**config.mk**
```make
export PLATFORM = ihp-sg13g2
export DESIGN_NAME = alu_rr_scheduler_flat
export DESIGN_NICKNAME = d
export VERILOG_FILES = /design/src/rtl/alu_rr_if.sv /design/src/rtl/alu_rr_scheduler.sv /design/src/flat_wrapper.sv
export SDC_FILE = /design/constraint.sdc
export NUM_CORES = 1
export LEC_CHECK = 0
export BUFFER_PORTS_ARGS = -buffer_cell sg13g2_buf_2
export CAP_MARGIN = 25
export CORE_MARGIN = 20
export CORE_UTILIZATION = 50
export DETAILED_ROUTE_END_ITERATION = 12
export PLACE_DENSITY = 0.73
export SLEW_MARGIN = 5
export SYNTH_ARGS = -nofsm -noshare
export SYNTH_HDL_FRONTEND = slang
export SYNTH_SLANG_ARGS = --single-unit
export TNS_END_PERCENT = 100
```
**constraint.sdc**
```tcl
create_clock -name clk -period 4.44 [get_ports clk]
set_clock_uncertainty 0.15 [all_clocks]
set_input_delay 0.444 -clock clk [delete_from_list [all_inputs] [get_ports clk]]
set_output_delay 0.444 -clock clk [all_outputs]
set_load 0.02 [all_outputs]
```
**src/rtl/alu_rr_if.sv**
```systemverilog
// Request/response bundle between requesting engines and the shared round-robin ALU.
// The rsp_err member exists only when ALU_ERR_EN is defined.
interface alu_rr_if #(
    parameter int N = 4
);
    localparam int IDW = (N > 1) ? $clog2(N) : 1;

    logic [N-1:0]   req;
    logic [4*N-1:0] op_flat;
    logic [8*N-1:0] a_flat;
    logic [8*N-1:0] b_flat;
    logic [N-1:0]   gnt;
    logic           busy;
    logic           rsp_valid;
    logic           rsp_ready;
    logic [IDW-1:0] rsp_id;
    logic [7:0]     rsp_data;
    logic           rsp_carry;
`ifdef ALU_ERR_EN
    logic           rsp_err;
`endif

    modport master (
        output req, op_flat, a_flat, b_flat, rsp_ready,
        input  gnt, busy, rsp_valid, rsp_id, rsp_data, rsp_carry
`ifdef ALU_ERR_EN
        , input rsp_err
`endif
    );

    modport slave (
        input  req, op_flat, a_flat, b_flat, rsp_ready,
        output gnt, busy, rsp_valid, rsp_id, rsp_data, rsp_carry
`ifdef ALU_ERR_EN
        , output rsp_err
`endif
    );
endinterface

```
**src/rtl/alu_rr_scheduler.sv**
```systemverilog
// Round-robin scheduler sharing one 8-bit, 16-op ALU between N requesters.
// Optional ALU_ERR_EN macro adds rsp_err (divide-by-zero flag).
module alu_rr_scheduler #(
    parameter int N = 4
) (
    input logic   clk,
    input logic   rst_n,
    alu_rr_if.slave bus
);
    localparam int IDW = (N > 1) ? $clog2(N) : 1;

    typedef enum logic [1:0] {IDLE, EXEC, RESP} state_t;

    state_t         state;
    logic [IDW-1:0] rr_ptr;
    logic           pick_vld;
    logic [IDW-1:0] pick_id;
    logic [IDW-1:0] ptr_next;
    logic [3:0]     op_p0;
    logic [7:0]     a_p0;
    logic [7:0]     b_p0;
    logic [IDW-1:0] id_p0;
    logic [8:0]     alu_res;

    // Returns {carry, result}; carry is meaningful only for add/sub.
    function automatic logic [8:0] alu_exec(input logic [3:0] op,
                                            input logic [7:0] a,
                                            input logic [7:0] b);
        logic [15:0] prod;
        prod = 16'(a) * 16'(b);
        case (op)
            4'd0:    alu_exec = {1'b0, a} + {1'b0, b};
            4'd1:    alu_exec = {1'b0, a} - {1'b0, b};
            4'd2:    alu_exec = {1'b0, prod[7:0]};
            4'd3:    alu_exec = (b == 8'd0) ? 9'h0FF : {1'b0, a / b};
            4'd4:    alu_exec = {1'b0, a[6:0], 1'b0};
            4'd5:    alu_exec = {2'b00, a[7:1]};
            4'd6:    alu_exec = {1'b0, a[6:0], a[7]};
            4'd7:    alu_exec = {1'b0, a[0], a[7:1]};
            4'd8:    alu_exec = {1'b0, a & b};
            4'd9:    alu_exec = {1'b0, a | b};
            4'd10:   alu_exec = {1'b0, a ^ b};
            4'd11:   alu_exec = {1'b0, ~(a & b)};
            4'd12:   alu_exec = {1'b0, ~(a ^ b)};
            4'd13:   alu_exec = {1'b0, ~(a | b)};
            4'd14:   alu_exec = (a > b)  ? 9'h0FF : 9'h000;
            default: alu_exec = (a == b) ? 9'h0FF : 9'h000;
        endcase
    endfunction

    // Scan from rr_ptr upward; iterating downward lets the closest requester win.
    always_comb begin
        pick_vld = 1'b0;
        pick_id  = '0;
        for (int k = N - 1; k >= 0; k--) begin
            if (bus.req[(int'(rr_ptr) + k) % N]) begin
                pick_vld = 1'b1;
                pick_id  = IDW'((int'(rr_ptr) + k) % N);
            end
        end
    end

    assign ptr_next = (pick_id == IDW'(N - 1)) ? '0 : pick_id + 1'b1;
    assign alu_res  = alu_exec(op_p0, a_p0, b_p0);
    assign bus.busy = (state != IDLE);

    // p0: operand capture of the granted requester
    always_ff @(posedge clk) begin
        if (state == IDLE && pick_vld) begin
            op_p0 <= bus.op_flat[4*pick_id +: 4];
            a_p0  <= bus.a_flat[8*pick_id +: 8];
            b_p0  <= bus.b_flat[8*pick_id +: 8];
            id_p0 <= pick_id;
        end
    end

    always_ff @(posedge clk or negedge rst_n) begin
        if (!rst_n) begin
            state         <= IDLE;
            rr_ptr        <= '0;
            bus.gnt       <= '0;
            bus.rsp_valid <= 1'b0;
            bus.rsp_id    <= '0;
            bus.rsp_data  <= 8'd0;
            bus.rsp_carry <= 1'b0;
`ifdef ALU_ERR_EN
            bus.rsp_err   <= 1'b0;
`endif
        end else begin
            bus.gnt <= '0;
            case (state)
                IDLE: begin
                    if (pick_vld) begin
                        bus.gnt <= N'(1) << pick_id;
                        rr_ptr  <= ptr_next;
                        state   <= EXEC;
                    end
                end
                // p1: execute and register the response
                EXEC: begin
                    bus.rsp_data  <= alu_res[7:0];
                    bus.rsp_carry <= alu_res[8];
                    bus.rsp_id    <= id_p0;
                    bus.rsp_valid <= 1'b1;
`ifdef ALU_ERR_EN
                    bus.rsp_err   <= (op_p0 == 4'd3) && (b_p0 == 8'd0);
`endif
                    state         <= RESP;
                end
                // p2: hold response until the consumer takes it
                RESP: begin
                    if (bus.rsp_ready) begin
                        bus.rsp_valid <= 1'b0;
                        state         <= IDLE;
                    end
                end
                default: state <= IDLE;
            endcase
        end
    end
endmodule
```
**src/flat_wrapper.sv**
```systemverilog
// flat-port wrapper written by rule: the top's interface ports become plain ports
module alu_rr_scheduler_flat 
#(
    parameter int N = 4
)
  (clk, rst_n, bus_req, bus_op_flat, bus_a_flat, bus_b_flat, bus_rsp_ready, bus_gnt, bus_busy, bus_rsp_valid, bus_rsp_id, bus_rsp_data, bus_rsp_carry);
  alu_rr_if #(.N(N)) bus_i ();
  input logic clk;
  input logic rst_n;
  input wire logic [$bits(bus_i.req)-1:0] bus_req;
  input wire logic [$bits(bus_i.op_flat)-1:0] bus_op_flat;
  input wire logic [$bits(bus_i.a_flat)-1:0] bus_a_flat;
  input wire logic [$bits(bus_i.b_flat)-1:0] bus_b_flat;
  input wire logic [$bits(bus_i.rsp_ready)-1:0] bus_rsp_ready;
  output wire logic [$bits(bus_i.gnt)-1:0] bus_gnt;
  output wire logic [$bits(bus_i.busy)-1:0] bus_busy;
  output wire logic [$bits(bus_i.rsp_valid)-1:0] bus_rsp_valid;
  output wire logic [$bits(bus_i.rsp_id)-1:0] bus_rsp_id;
  output wire logic [$bits(bus_i.rsp_data)-1:0] bus_rsp_data;
  output wire logic [$bits(bus_i.rsp_carry)-1:0] bus_rsp_carry;
  assign bus_i.req = bus_req;
  assign bus_i.op_flat = bus_op_flat;
  assign bus_i.a_flat = bus_a_flat;
  assign bus_i.b_flat = bus_b_flat;
  assign bus_i.rsp_ready = bus_rsp_ready;
  assign bus_gnt = bus_i.gnt;
  assign bus_busy = bus_i.busy;
  assign bus_rsp_valid = bus_i.rsp_valid;
  assign bus_rsp_id = bus_i.rsp_id;
  assign bus_rsp_data = bus_i.rsp_data;
  assign bus_rsp_carry = bus_i.rsp_carry;
  alu_rr_scheduler #(.N(N)) u_core (.clk(clk), .rst_n(rst_n), .bus(bus_i));
endmodule
```
=== Word level (Yosys, flattened, before mapping) ===
Index checks and enable logic that the tools add are counted.

* Flip-flop bits (word level): 42

* Reduce and logical (&&, ||, !) cells: 12
* Multiplexer cells: 31
* Shifts and indexed selects: 4
* Equal/unequal tests: 20
* $add $sub $neg: 6
* Order comparisons: 5
* Bitwise logic cells: 9
* Multipliers: 1
* Divide/modulo/power cells: 1

{| class="wikitable"
|+ Operator list
! kind !! number
|-
| $pmux 9 s15 || 1
|-
| $shiftx 32x6->8 || 2
|-
| $eq 4x4->1 const B || 7
|-
| $mux 8 || 3
|-
| $not 8->8 || 3
|-
| $eq 4x3->1 const B || 4
|-
| $shiftx 16x5->4 || 1
|-
| $mux 2 || 7
|-
| $lt 3x4->1 const B || 3
|-
| $mux 1 || 12
|-
| $add 8x8->9 || 1
|-
| $sub 8x8->9 || 1
|-
| $and 8x8->8 || 1
|-
| $bmux 1 s2 || 4
|-
| $div 8x8->8 || 1
|-
| $eq 4x2->1 const B || 2
|-
| $eq 8x8->1 || 1
|-
| $gt 8x8->1 || 1
|-
| $logic_not 8->1 || 1
|-
| $mul 8x8->8 || 1
|-
| $mux 4 || 2
|-
| $or 8x8->8 || 1
|-
| $xor 8x8->8 || 1
|-
| $pmux 2 s3 || 1
|-
| 17 further kinds || 27
|}

=== Longest topological paths before layout ===
Gate-level depths: netlist of the first run.

* Depth in word-level cells: 13
* Mapped depth: 39
* Depth with buffers taken out: 27

=== Worst setup path before layout of the first run ===
No wires, ideal clock.

* Path type: reg-to-reg
* Start: reg u_core.a_p0[7]
* End: reg u_core.bus.rsp_data[0] (netlist name)
* Setup time: 119 ps
* Clock period less this slack: 4748 ps
* Path buffers: 8
* Data arrival time: 4479 ps
* Setup slack: -308 ps
* Stages on the path, launching flop included: 36
* Cell sequence: dfrbpq_1 buf_16 inv_1 buf_8 o21ai_1 nand4_1 a221oi_1 nor3_2 a221oi_1 a221oi_1 buf_4 a221oi_1 o21ai_1 buf_4 a221oi_1 a221oi_1 buf_4 nand2b_2 a221oi_1 xnor2_1 a221oi_1 buf_4 o21ai_1 buf_2 xnor2_1 a221oi_1 a21o_1 or3_1 a221oi_1 buf_4 a21oi_2 mux2_1 a221oi_1 a221oi_1 a22oi_1 or2_1

* Cells in the longest elaborated chain, start to end: 3

{| class="wikitable"
|+ Ends and longest elaborated chain
! what !! line !! text
|-
| start: declaration || alu_rr_scheduler.sv:20 || <nowiki>logic [7:0] a_p0;</nowiki>
|-
| start signal: assignment || alu_rr_scheduler.sv:71 || <nowiki>a_p0 <= bus.a_flat[8*pick_id +: 8];</nowiki>
|-
| $div 8x8->8 (tied with other cells) || alu_rr_scheduler.sv:35 || <nowiki>4'd3: alu_exec = (b == 8'd0) ? 9'h0FF : {1'b0, a / b};</nowiki>
|-
| $mux 8 (on tied branches) || alu_rr_scheduler.sv:35, alu_rr_scheduler.sv:46, alu_rr_scheduler.sv:47 ||
|-
| $pmux 9 s15 * || alu_rr_scheduler.sv:31 || <nowiki>case (op)</nowiki>
|}

Every way passes the cells marked *; elsewhere a longest branch is shown, timed or not.
A chain may end at the register's enable or synchronous reset.

=== Final worst setup path of the first run ===
* Start: reg u_core.b_p0[2]
* End: reg u_core.bus.rsp_data[0] (netlist name)

* Cells in the longest elaborated chain, start to end: 3

{| class="wikitable"
|+ Ends and longest elaborated chain
! what !! line !! text
|-
| start: declaration || alu_rr_scheduler.sv:21 || <nowiki>logic [7:0] b_p0;</nowiki>
|-
| start signal: assignment || alu_rr_scheduler.sv:72 || <nowiki>b_p0 <= bus.b_flat[8*pick_id +: 8];</nowiki>
|-
| $div 8x8->8 (tied with other cells) || alu_rr_scheduler.sv:35 ||
|-
| $mux 8 (on tied branches) || alu_rr_scheduler.sv:35, alu_rr_scheduler.sv:46, alu_rr_scheduler.sv:47 ||
|-
| $pmux 9 s15 * || alu_rr_scheduler.sv:31 ||
|}

Marked as above.

==> results of run 1 <==
[worst min path at each step]
stage / startpoint / end / cells after the start
floorplan: u_core.id_p0[0] / u_core.id_p0[0] / 2
global placement: u_core.bus.rsp_data[3] / u_core.bus.rsp_data[3] / 2
detailed placement: u_core.bus.rsp_data[1] / u_core.bus.rsp_data[1] / 2
CTS: u_core.bus.rsp_data[1] / u_core.bus.rsp_data[1] / 2
global route: u_core.bus.rsp_data[1] / u_core.bus.rsp_data[1] / 2
finish: u_core.bus.rsp_data[1] / u_core.bus.rsp_data[1] / 2
[metal layers]
metal / vias to the layer above / global-route usage [%] / wire [µm]
Metal1: 4190 / - / -
Metal2: 3589 / 25.3 / 14600
Metal3: 354 / 18.1 / 14800
Metal4: 8 / 0.344 / 2230
Metal5: - / 0 / 48
[sequential cells by signal (all words and copies together), names as in the netlist]
| register | cells |
|---|---|
| u_core.bus.rsp_id | 2 |
| u_core.a_p0 | 8 |
| u_core.bus.rsp_carry | 1 |
| u_core.rr_ptr | 2 |
| u_core.bus.gnt | 4 |
| u_core.id_p0 | 2 |
| u_core.bus.rsp_data | 8 |
| u_core.bus.rsp_valid | 1 |
| u_core.state | 2 |
| u_core.op_p0 | 4 |
| u_core.b_p0 | 8 |
[stage by stage]
step                instances  worst slack [ns]  instance area [µm²]  setup TNS [ns]  hold WS [ns]
CTS                      1312            -0.378                14500          -0.430         0.143
global placement         1274            -0.230                14100          -0.230         0.129
finish                   1322            -0.460                14600          -0.583         0.138
detailed placement       1274            -0.469                14100          -0.639         0.134
floorplan                1037            -0.288                12300          -0.288         0.120
global route             1322            -0.935                14600           -1.48         0.162
[cells in the mapped netlist (30+ instances only)]
master,number
inv_1,32
nor2_1,92
dfrbpq_1,42
o21ai_1,106
nand2_1,138
a21oi_1,76
and2_1,32
xnor2_1,59
a221oi_1,34
a21o_1,30
buf_1,71
nor3_1,34
[cell families (layout without fill, tap and decap cells)]
logic type | count (synthesis) | after routing | synth area share [%]
flip-flops | 42 | 42 | 16.9
AO/OA/AOI/OAI | 278 | 278 | 23.7
multiplexers | 39 | 39 | 9.10
AND/OR/NAND/NOR | 442 | 442 | 31.3
buffers and inverters | 137 | 422 | 9.74
XOR/XNOR | 77 | 77 | 9.19
other | 1 | 22 | 0.0596
[what timing repair did]
action                     4_1_cts  5_1_grt
setup endpoints to repair        2        2
resized for setup               11       15
setup buffers                   23       11
cloned                           0        0
pin swaps                       37       40
[final cells by class]
type / instances / area [µm²]
Sequential cell: 42 / 2060
Multi-Input combinational cell: 836 / 9000
Clock inverter: 6 / 32.7
Timing Repair Buffer: 373 / 2990
Clock buffer: 9 / 212
Fill cell: 1346 / 8870
Inverter: 34 / 189
Tie cell: 22 / 160
[worst max-delay path: cells and delay by family (launching register included)]
| family | cells | cell delay, ns |
|---|---|---|
| AOI/OAI and AO/OA | 17 | 2.39 |
| xor gates and xnor gates | 1 | 0.14 |
| buffers and inverters | 12 | 1.05 |
| DFF | 1 | 0.25 |
| and+or+nand+nor | 8 | 0.83 |
==> summary.txt, run 1 <==
DIE AREA = 0.0384 mm²
Chip width = 196 µm
Die span in y = 196 µm
Antenna-violating nets left = 0
Synth top area cells = dfrbpq_1 17%, nand2_1 8.2%, o21ai_1 7.9%
YS warnings = 1
Most common cell after layout, fill and taps aside = buf_1
Total GRT Usage = 10.7%
Register area share after synthesis = 16.9%
Post-Synthesis Cells = 1016
Fin. max-slew vios = 0
Dominant cell type by area after synthesis = dfrbpq_1
RSZ-0062 raised after global routing = yes
CP max stage cell = dfrbpq_1
Worst r2r path cells = 38
CP endpoint kind = flop
CTS Root Cell = buf_8
DRC = 0
CTS hold repair buffers = 0
Total CTS buffers = 9
Placed wire-length estimate = 26.0 mm
Slew at the pin closest to its max-slew limit = 0.716 ns
Slowest stage delay, CP = 0.25 ns
Num ports = 104
Final period util = 110%
Max-fanout violation count = 0
Post-Route WL = 31.6 mm
Vias in the first global route = 7973
Drt initial violations = 589
Buffers on Ports = 103
Synth cell types = 40
ANT cells = 0
Worst skew pair latency = 0.18 ns
Failing checks = setup timing
Synth-to-Final Area Change = 20.4%
Status = finished with violations
CTS tree = done
Hold Crit Class = flop to flop
Most frequent CP cell = a221oi_1
Drt first pass iters = 4
FF-to-FF Start = u_core.b_p0[2]
Vias per cell = 6.16
Worst Path Required = 4.36 ns
Main synth FF type = dfrbpq_1
FF-to-FF setup slack = -0.46 ns
Cell Area, Synth = 0.0122 mm²
Reg-to-Reg End = u_core.bus.rsp_data[0]
CTS max path bufs = 2
Grt ovf = 0
# Taps = 0
Initial Utilization = 51.8%
Critical path peak fanout = 8
Share of post-route cells with drive strength above 1 = 13.0%
Slew headroom = 71.5%
Max Cap Violations = 0
Via Count = 8141
Largest net degree at the start of global routing = 9
Final min period = 4.90 ns
Average size of a mapped cell = 12.0 µm²
Worst Setup EP = u_core.bus.rsp_data[0]
F_max = 204 MHz
Final setup vio count = 2
Average wire per standard cell = 23.9 µm
Wire length of the first global-routing pass = 49.3 mm
CP Launch Point = u_core.b_p0[2]
Worst setup margin = -0.460 ns
Most frequent cells in the layout = 237 x buf_1, 137 x nand2_1, 133 x buf_2, 106 x o21ai_1, 91 x nor2_1
Clock sinks = 42
Core footprint = 0.0235 mm²
FP Rows = 40
Fin util = 62.3%
H-tree depth = 3
Crit path DAT = 4.82 ns
Final hold violations = 0
Initial antenna violation count = 0
Fin nets = 1405
Crit start category = flop
FF+latch count, synth = 42
Routability congestion estimate from global placement = 0.633
Clk slew on worst S/H paths = 0.03 ns
Share of Yosys cell area claimed by the top area cell type = 16.9%
Critical path class = flop to flop
Power of run 1 is not shown: default switching activity piles up to over one toggle a cycle in this logic, so the estimate is an artifact.
==> run 2, diff against run 1 <==
--- a/config.mk
+++ b/config.mk
@@ -10,7 +10,7 @@
 export CORE_MARGIN = 20
 export CORE_UTILIZATION = 50
 export DETAILED_ROUTE_END_ITERATION = 12
-export PLACE_DENSITY = 0.73
+export PLACE_DENSITY = 0.78
 export SLEW_MARGIN = 5
 export SYNTH_ARGS = -nofsm -noshare
 export SYNTH_HDL_FRONTEND = slang
==> run 2 against run 1 <==
  * The flow still finishes with violations (setup timing)
  * Sequential share of layout area about the same
  * Critical path depth rose by 1
  * Sequential cell count unchanged
  * Die area unchanged
  * Critical endpoint unchanged
==> summary.txt, run 2 (synthesized netlist as in run 1, its figures left out) <==
GR Util Metal4 = 0.631%
Chip width = 196 µm
Total CTS buffers = 9
Num ports = 104
# Taps = 0
Crit start category = flop
Fin. max-slew vios = 0
Core footprint = 0.0235 mm²
Slew at the pin closest to its max-slew limit = 0.532 ns
Via Count = 8506
Routability congestion estimate from global placement = 0.625
H-tree depth = 3
Vias in the first global route = 7754
Average wire per standard cell = 24.4 µm
Placed wire-length estimate = 26.1 mm
Total GRT Usage = 10.8%
Worst setup margin = -0.549 ns
CP endpoint kind = flop
Post-Route WL = 32.2 mm
CP max stage cell = a221oi_1
Fin nets = 1403
Initial antenna violation count = 0
Gr busiest metal = Metal2
# placed instances = 1269
DIE AREA = 0.0384 mm²
Share of post-route cells with drive strength above 1 = 12.8%
Buffers on Ports = 103
Antenna-violating nets left = 0
CTS tree = done
Finished Layout Cells = 1320
Final hold violations = 0
Crit path DAT = 4.90 ns
Largest net degree at the start of global routing = 9
Hold Slack = 0.135 ns
Worst Path Required = 4.35 ns
CTS max path bufs = 2
Grt ovf = 0
F_max = 200 MHz
Top Registers = u_core.a_p0 (8), u_core.b_p0 (8), u_core.bus.rsp_data (8)
CTS hold repair buffers = 0
Most frequent CP cell = a221oi_1
CTS Root Cell = buf_8
Synth-to-Final Area Change = 20.3%
Critical path class = flop to flop
Failing checks = setup timing
Final min period = 4.99 ns
Slowest stage delay, CP = 0.23 ns
Final setup vio count = 2
Max-fanout violation count = 0
Metal2 usage in global routing = 26.8%
ANT cells = 0
Initial Utilization = 51.8%
FP Rows = 40
Crit path buffers/inverters = 12
Fillers = 1296
Max Cap Violations = 0
Drt initial violations = 772
Clk slew on worst S/H paths = 0.03 ns
Final period util = 112%
Die span in y = 196 µm
Critical path peak fanout = 8
Hold Crit Class = flop to flop
Drt first pass iters = 4
Vias per cell = 6.44
FF-to-FF setup slack = -0.55 ns
Delay-heaviest family, CP = compound AO/OA/AOI/OAI gates
DRC = 0
RSZ-0062 raised after global routing = yes
Status = finished with violations
Metal3 Track Usage GR = 17.0%
Slew headroom = 78.8%
Wire length of the first global-routing pass = 49.9 mm
Clock sinks = 42
Worst skew pair latency = 0.18 ns
Most common cell after layout, fill and taps aside = buf_1
Most frequent cells in the layout = 238 x buf_1, 137 x nand2_1, 129 x buf_2, 106 x o21ai_1, 92 x nor2_1
## run 2: timing repair
action / in CTS / in global routing
setup buffers: 21 / 16
resized for setup: 14 / 14
endpoints found under the setup margin: 2 / 2
pin swaps: 29 / 40
## run 2: layout make-up
type	instances	area, µm²	area share (%)
clock buffer	9	212	1.45
sequential	42	2060	14.1
multi-input combinational	836	9000	61.5
inverter	34	191	1.30
timing repair buffer	371	2980	20.4
tie	22	160	1.09
clock inverter	6	32.7	0.223
## run 2: through the flow
step	setup WS (ns)	utilization [%]	TNS, ns	area (µm²)
after floorplan	-0.288	-	-0.288	12300
after global placement	-0.319	59.6	-0.344	14000
after detailed placement	-0.525	59.6	-0.741	14000
after CTS	-0.390	61.6	-0.433	14500
after global routing	-0.928	62.3	-1.51	14600
final	-0.549	62.3	-0.792	14600
## run 2: layer usage
metal	vias up	routed length (µm)
Metal5	-	81
Metal1	4198	-
Metal2	3812	14900
Metal4	11	2880
Metal3	485	14300
## run 2: worst register-to-register path: cells and delay by family, from the launching register on
kind / cells / stage delay, ns
compound gates: 18 / 2.19
simple gates: 9 / 1.07
buf+inv: 12 / 1.27
flops: 1 / 0.21
## run 2: worst paths after layout
path,from,endpoint,cells past startpoint
max in group asynchronous,rst_n,u_core.bus.rsp_valid,3
min reg2reg,u_core.bus.rsp_data[2],u_core.bus.rsp_data[2],2
min,u_core.bus.rsp_data[2],u_core.bus.rsp_data[2],2
max,u_core.b_p0[1],u_core.bus.rsp_data[0],39
min in group asynchronous,rst_n,u_core.bus.rsp_data[3],1
max reg2reg,u_core.b_p0[1],u_core.bus.rsp_data[0],39
Power of run 2 is left out for the same reason.
==> run 3, diff against run 2 <==
--- a/config.mk
+++ b/config.mk
@@ -8,9 +8,9 @@
 export BUFFER_PORTS_ARGS = -buffer_cell sg13g2_buf_2
 export CAP_MARGIN = 25
 export CORE_MARGIN = 20
-export CORE_UTILIZATION = 50
+export CORE_UTILIZATION = 40
 export DETAILED_ROUTE_END_ITERATION = 12
-export PLACE_DENSITY = 0.78
+export PLACE_DENSITY = 0.65
 export SLEW_MARGIN = 5
 export SYNTH_ARGS = -nofsm -noshare
 export SYNTH_HDL_FRONTEND = slang
==> run 3 against run 2 <==
  * The run still ends with setup timing unresolved
  * Final area is 0.30% lower
  * Core utilization fell by 13 points
  * Global-route usage fell by 1.3 points
  * Highest routed layer unchanged
==> summary.txt, run 3 (synthesized netlist as in run 1, its figures left out) <==
Chip width = 214 µm
Grt ovf = 0
Vias per cell = 6.34
Clk slew on worst S/H paths = 0.03 ns
Final min period = 4.93 ns
Routability congestion estimate from global placement = 0.600
Top Registers = u_core.a_p0 (8), u_core.b_p0 (8), u_core.bus.rsp_data (8)
Final period util = 111%
Most frequent cells in the layout = 233 x buf_1, 137 x nand2_1, 130 x buf_2, 106 x o21ai_1, 92 x nor2_1
Slew at the pin closest to its max-slew limit = 0.700 ns
Largest net degree at the start of global routing = 9
Drt first pass iters = 4
RSZ-0062 raised after global routing = yes
CP max stage cell = mux2_1
Crit start category = flop
DRC = 0
Placed Instance Area = 0.0141 mm²
FF-to-FF Start = u_core.b_p0[1]
DIE AREA = 0.0460 mm²
Worst r2r path cells = 36
Share of post-route cells with drive strength above 1 = 12.7%
CTS tree = done
Most common cell after layout, fill and taps aside = buf_1
Crit path DAT = 4.84 ns
Slowest stage delay, CP = 0.22 ns
Initial Utilization = 41.1%
Core footprint = 0.0296 mm²
GR Util Metal4 = 0.407%
Reg-to-Reg End = u_core.bus.rsp_data[0]
Worst Path Required = 4.36 ns
Vias in the first global route = 7895
Metal3 Track Usage GR = 15.6%
Wire length of the first global-routing pass = 51.1 mm
Worst skew pair latency = 0.18 ns
Final setup vio count = 2
Buffers on Ports = 103
Status = finished with violations
Clock sinks = 42
Drt initial violations = 467
Antenna-violating nets left = 0
F_max = 203 MHz
CP endpoint kind = flop
Final Cell Area = 0.0146 mm²
Worst hold stages = 2
Max Cap Violations = 0
Average wire per standard cell = 25.2 µm
FF-to-FF setup slack = -0.49 ns
Die span in y = 214 µm
Fin nets = 1399
Post-Route WL = 33.2 mm
CTS Root Cell = buf_8
Critical path class = flop to flop
Total GRT Usage = 9.50%
Gr busiest metal = Metal2
Synth-to-Final Area Change = 19.9%
Final hold violations = 0
Most frequent CP cell = a221oi_1
Num ports = 104
Hold wc startpoint = u_core.bus.rsp_data[3]
ANT cells = 0
CTS max path bufs = 2
Max-fanout violation count = 0
FP Rows = 45
Failing checks = setup timing
# Taps = 0
Fin util = 49.3%
Critical path peak fanout = 8
Worst setup margin = -0.486 ns
Hold Crit Class = flop to flop
Initial antenna violation count = 0
Metal2 usage in global routing = 22.9%
Via Count = 8339
Sum Neg Setup Slack = -0.593 ns
Placed wire-length estimate = 27.3 mm
Total CTS buffers = 9
Slew headroom = 72.1%
Hold Path Sink = u_core.bus.rsp_data[3]
H-tree depth = 3
Fin. max-slew vios = 0
-- run 3: worst max-delay path by stage --
stage	to	slack, ns	startpoint	cells past startpoint
finish	u_core.bus.rsp_data[0]	-0.49	u_core.b_p0[1]	36
global placement	u_core.bus.rsp_data[0]	-0.34	u_core.a_p0[6]	32
detailed placement	u_core.bus.rsp_data[0]	-0.53	u_core.a_p0[6]	31
global route	u_core.bus.rsp_data[0]	-0.83	u_core.b_p0[2]	37
floorplan	u_core.bus.rsp_data[0]	-0.29	u_core.a_p0[7]	35
CTS	u_core.bus.rsp_data[0]	-0.36	u_core.b_p0[1]	35
-- run 3: final cells by class --
class                           instances  area, µm²
Clock inverter                          6       32.7
Timing Repair Buffer                  367       2950
Tie cell                               22        160
Sequential cell                        42       2060
Inverter                               34        189
Clock buffer                            9        212
Multi-Input combinational cell        836       8990
Fill cell                            1870      15000
-- run 3: critical path: cells and delay by family, from the launching register on --
family                 cells  cell delay (ns)
AO/OA/AOI/OAI             18             2.38
flip-flops                 1             0.20
multiplexers               1             0.22
buffers and inverters      9             0.99
AND/OR/NAND/NOR            8             0.91
-- run 3: stage by stage --
step	cells	hold slack, ns	setup WS [ns]
2_1_floorplan	1037	0.120	-0.288
3_3_place_gp	1281	0.125	-0.337
3_5_place_dp	1281	0.129	-0.532
4_1_cts	1309	0.140	-0.364
5_1_grt	1316	0.164	-0.834
6_report	1316	0.134	-0.486
-- run 3: timing repair --
action | 4_1_cts | 5_1_grt
setup buffers | 14 | 7
setup endpoints to repair | 2 | 2
pin swaps | 34 | 18
hold buffers | 0 | 0
resized for setup | 11 | 9
-- run 3: routing by layer --
| metal | wire length (µm) | share of wire [%] |
|---|---|---|
| Metal2 | 15600 | 47 |
| Metal3 | 15400 | 46 |
| Metal4 | 2210 | 6.7 |
| Metal5 | 83 | 0.25 |
Power of run 3 is left out for the same reason.
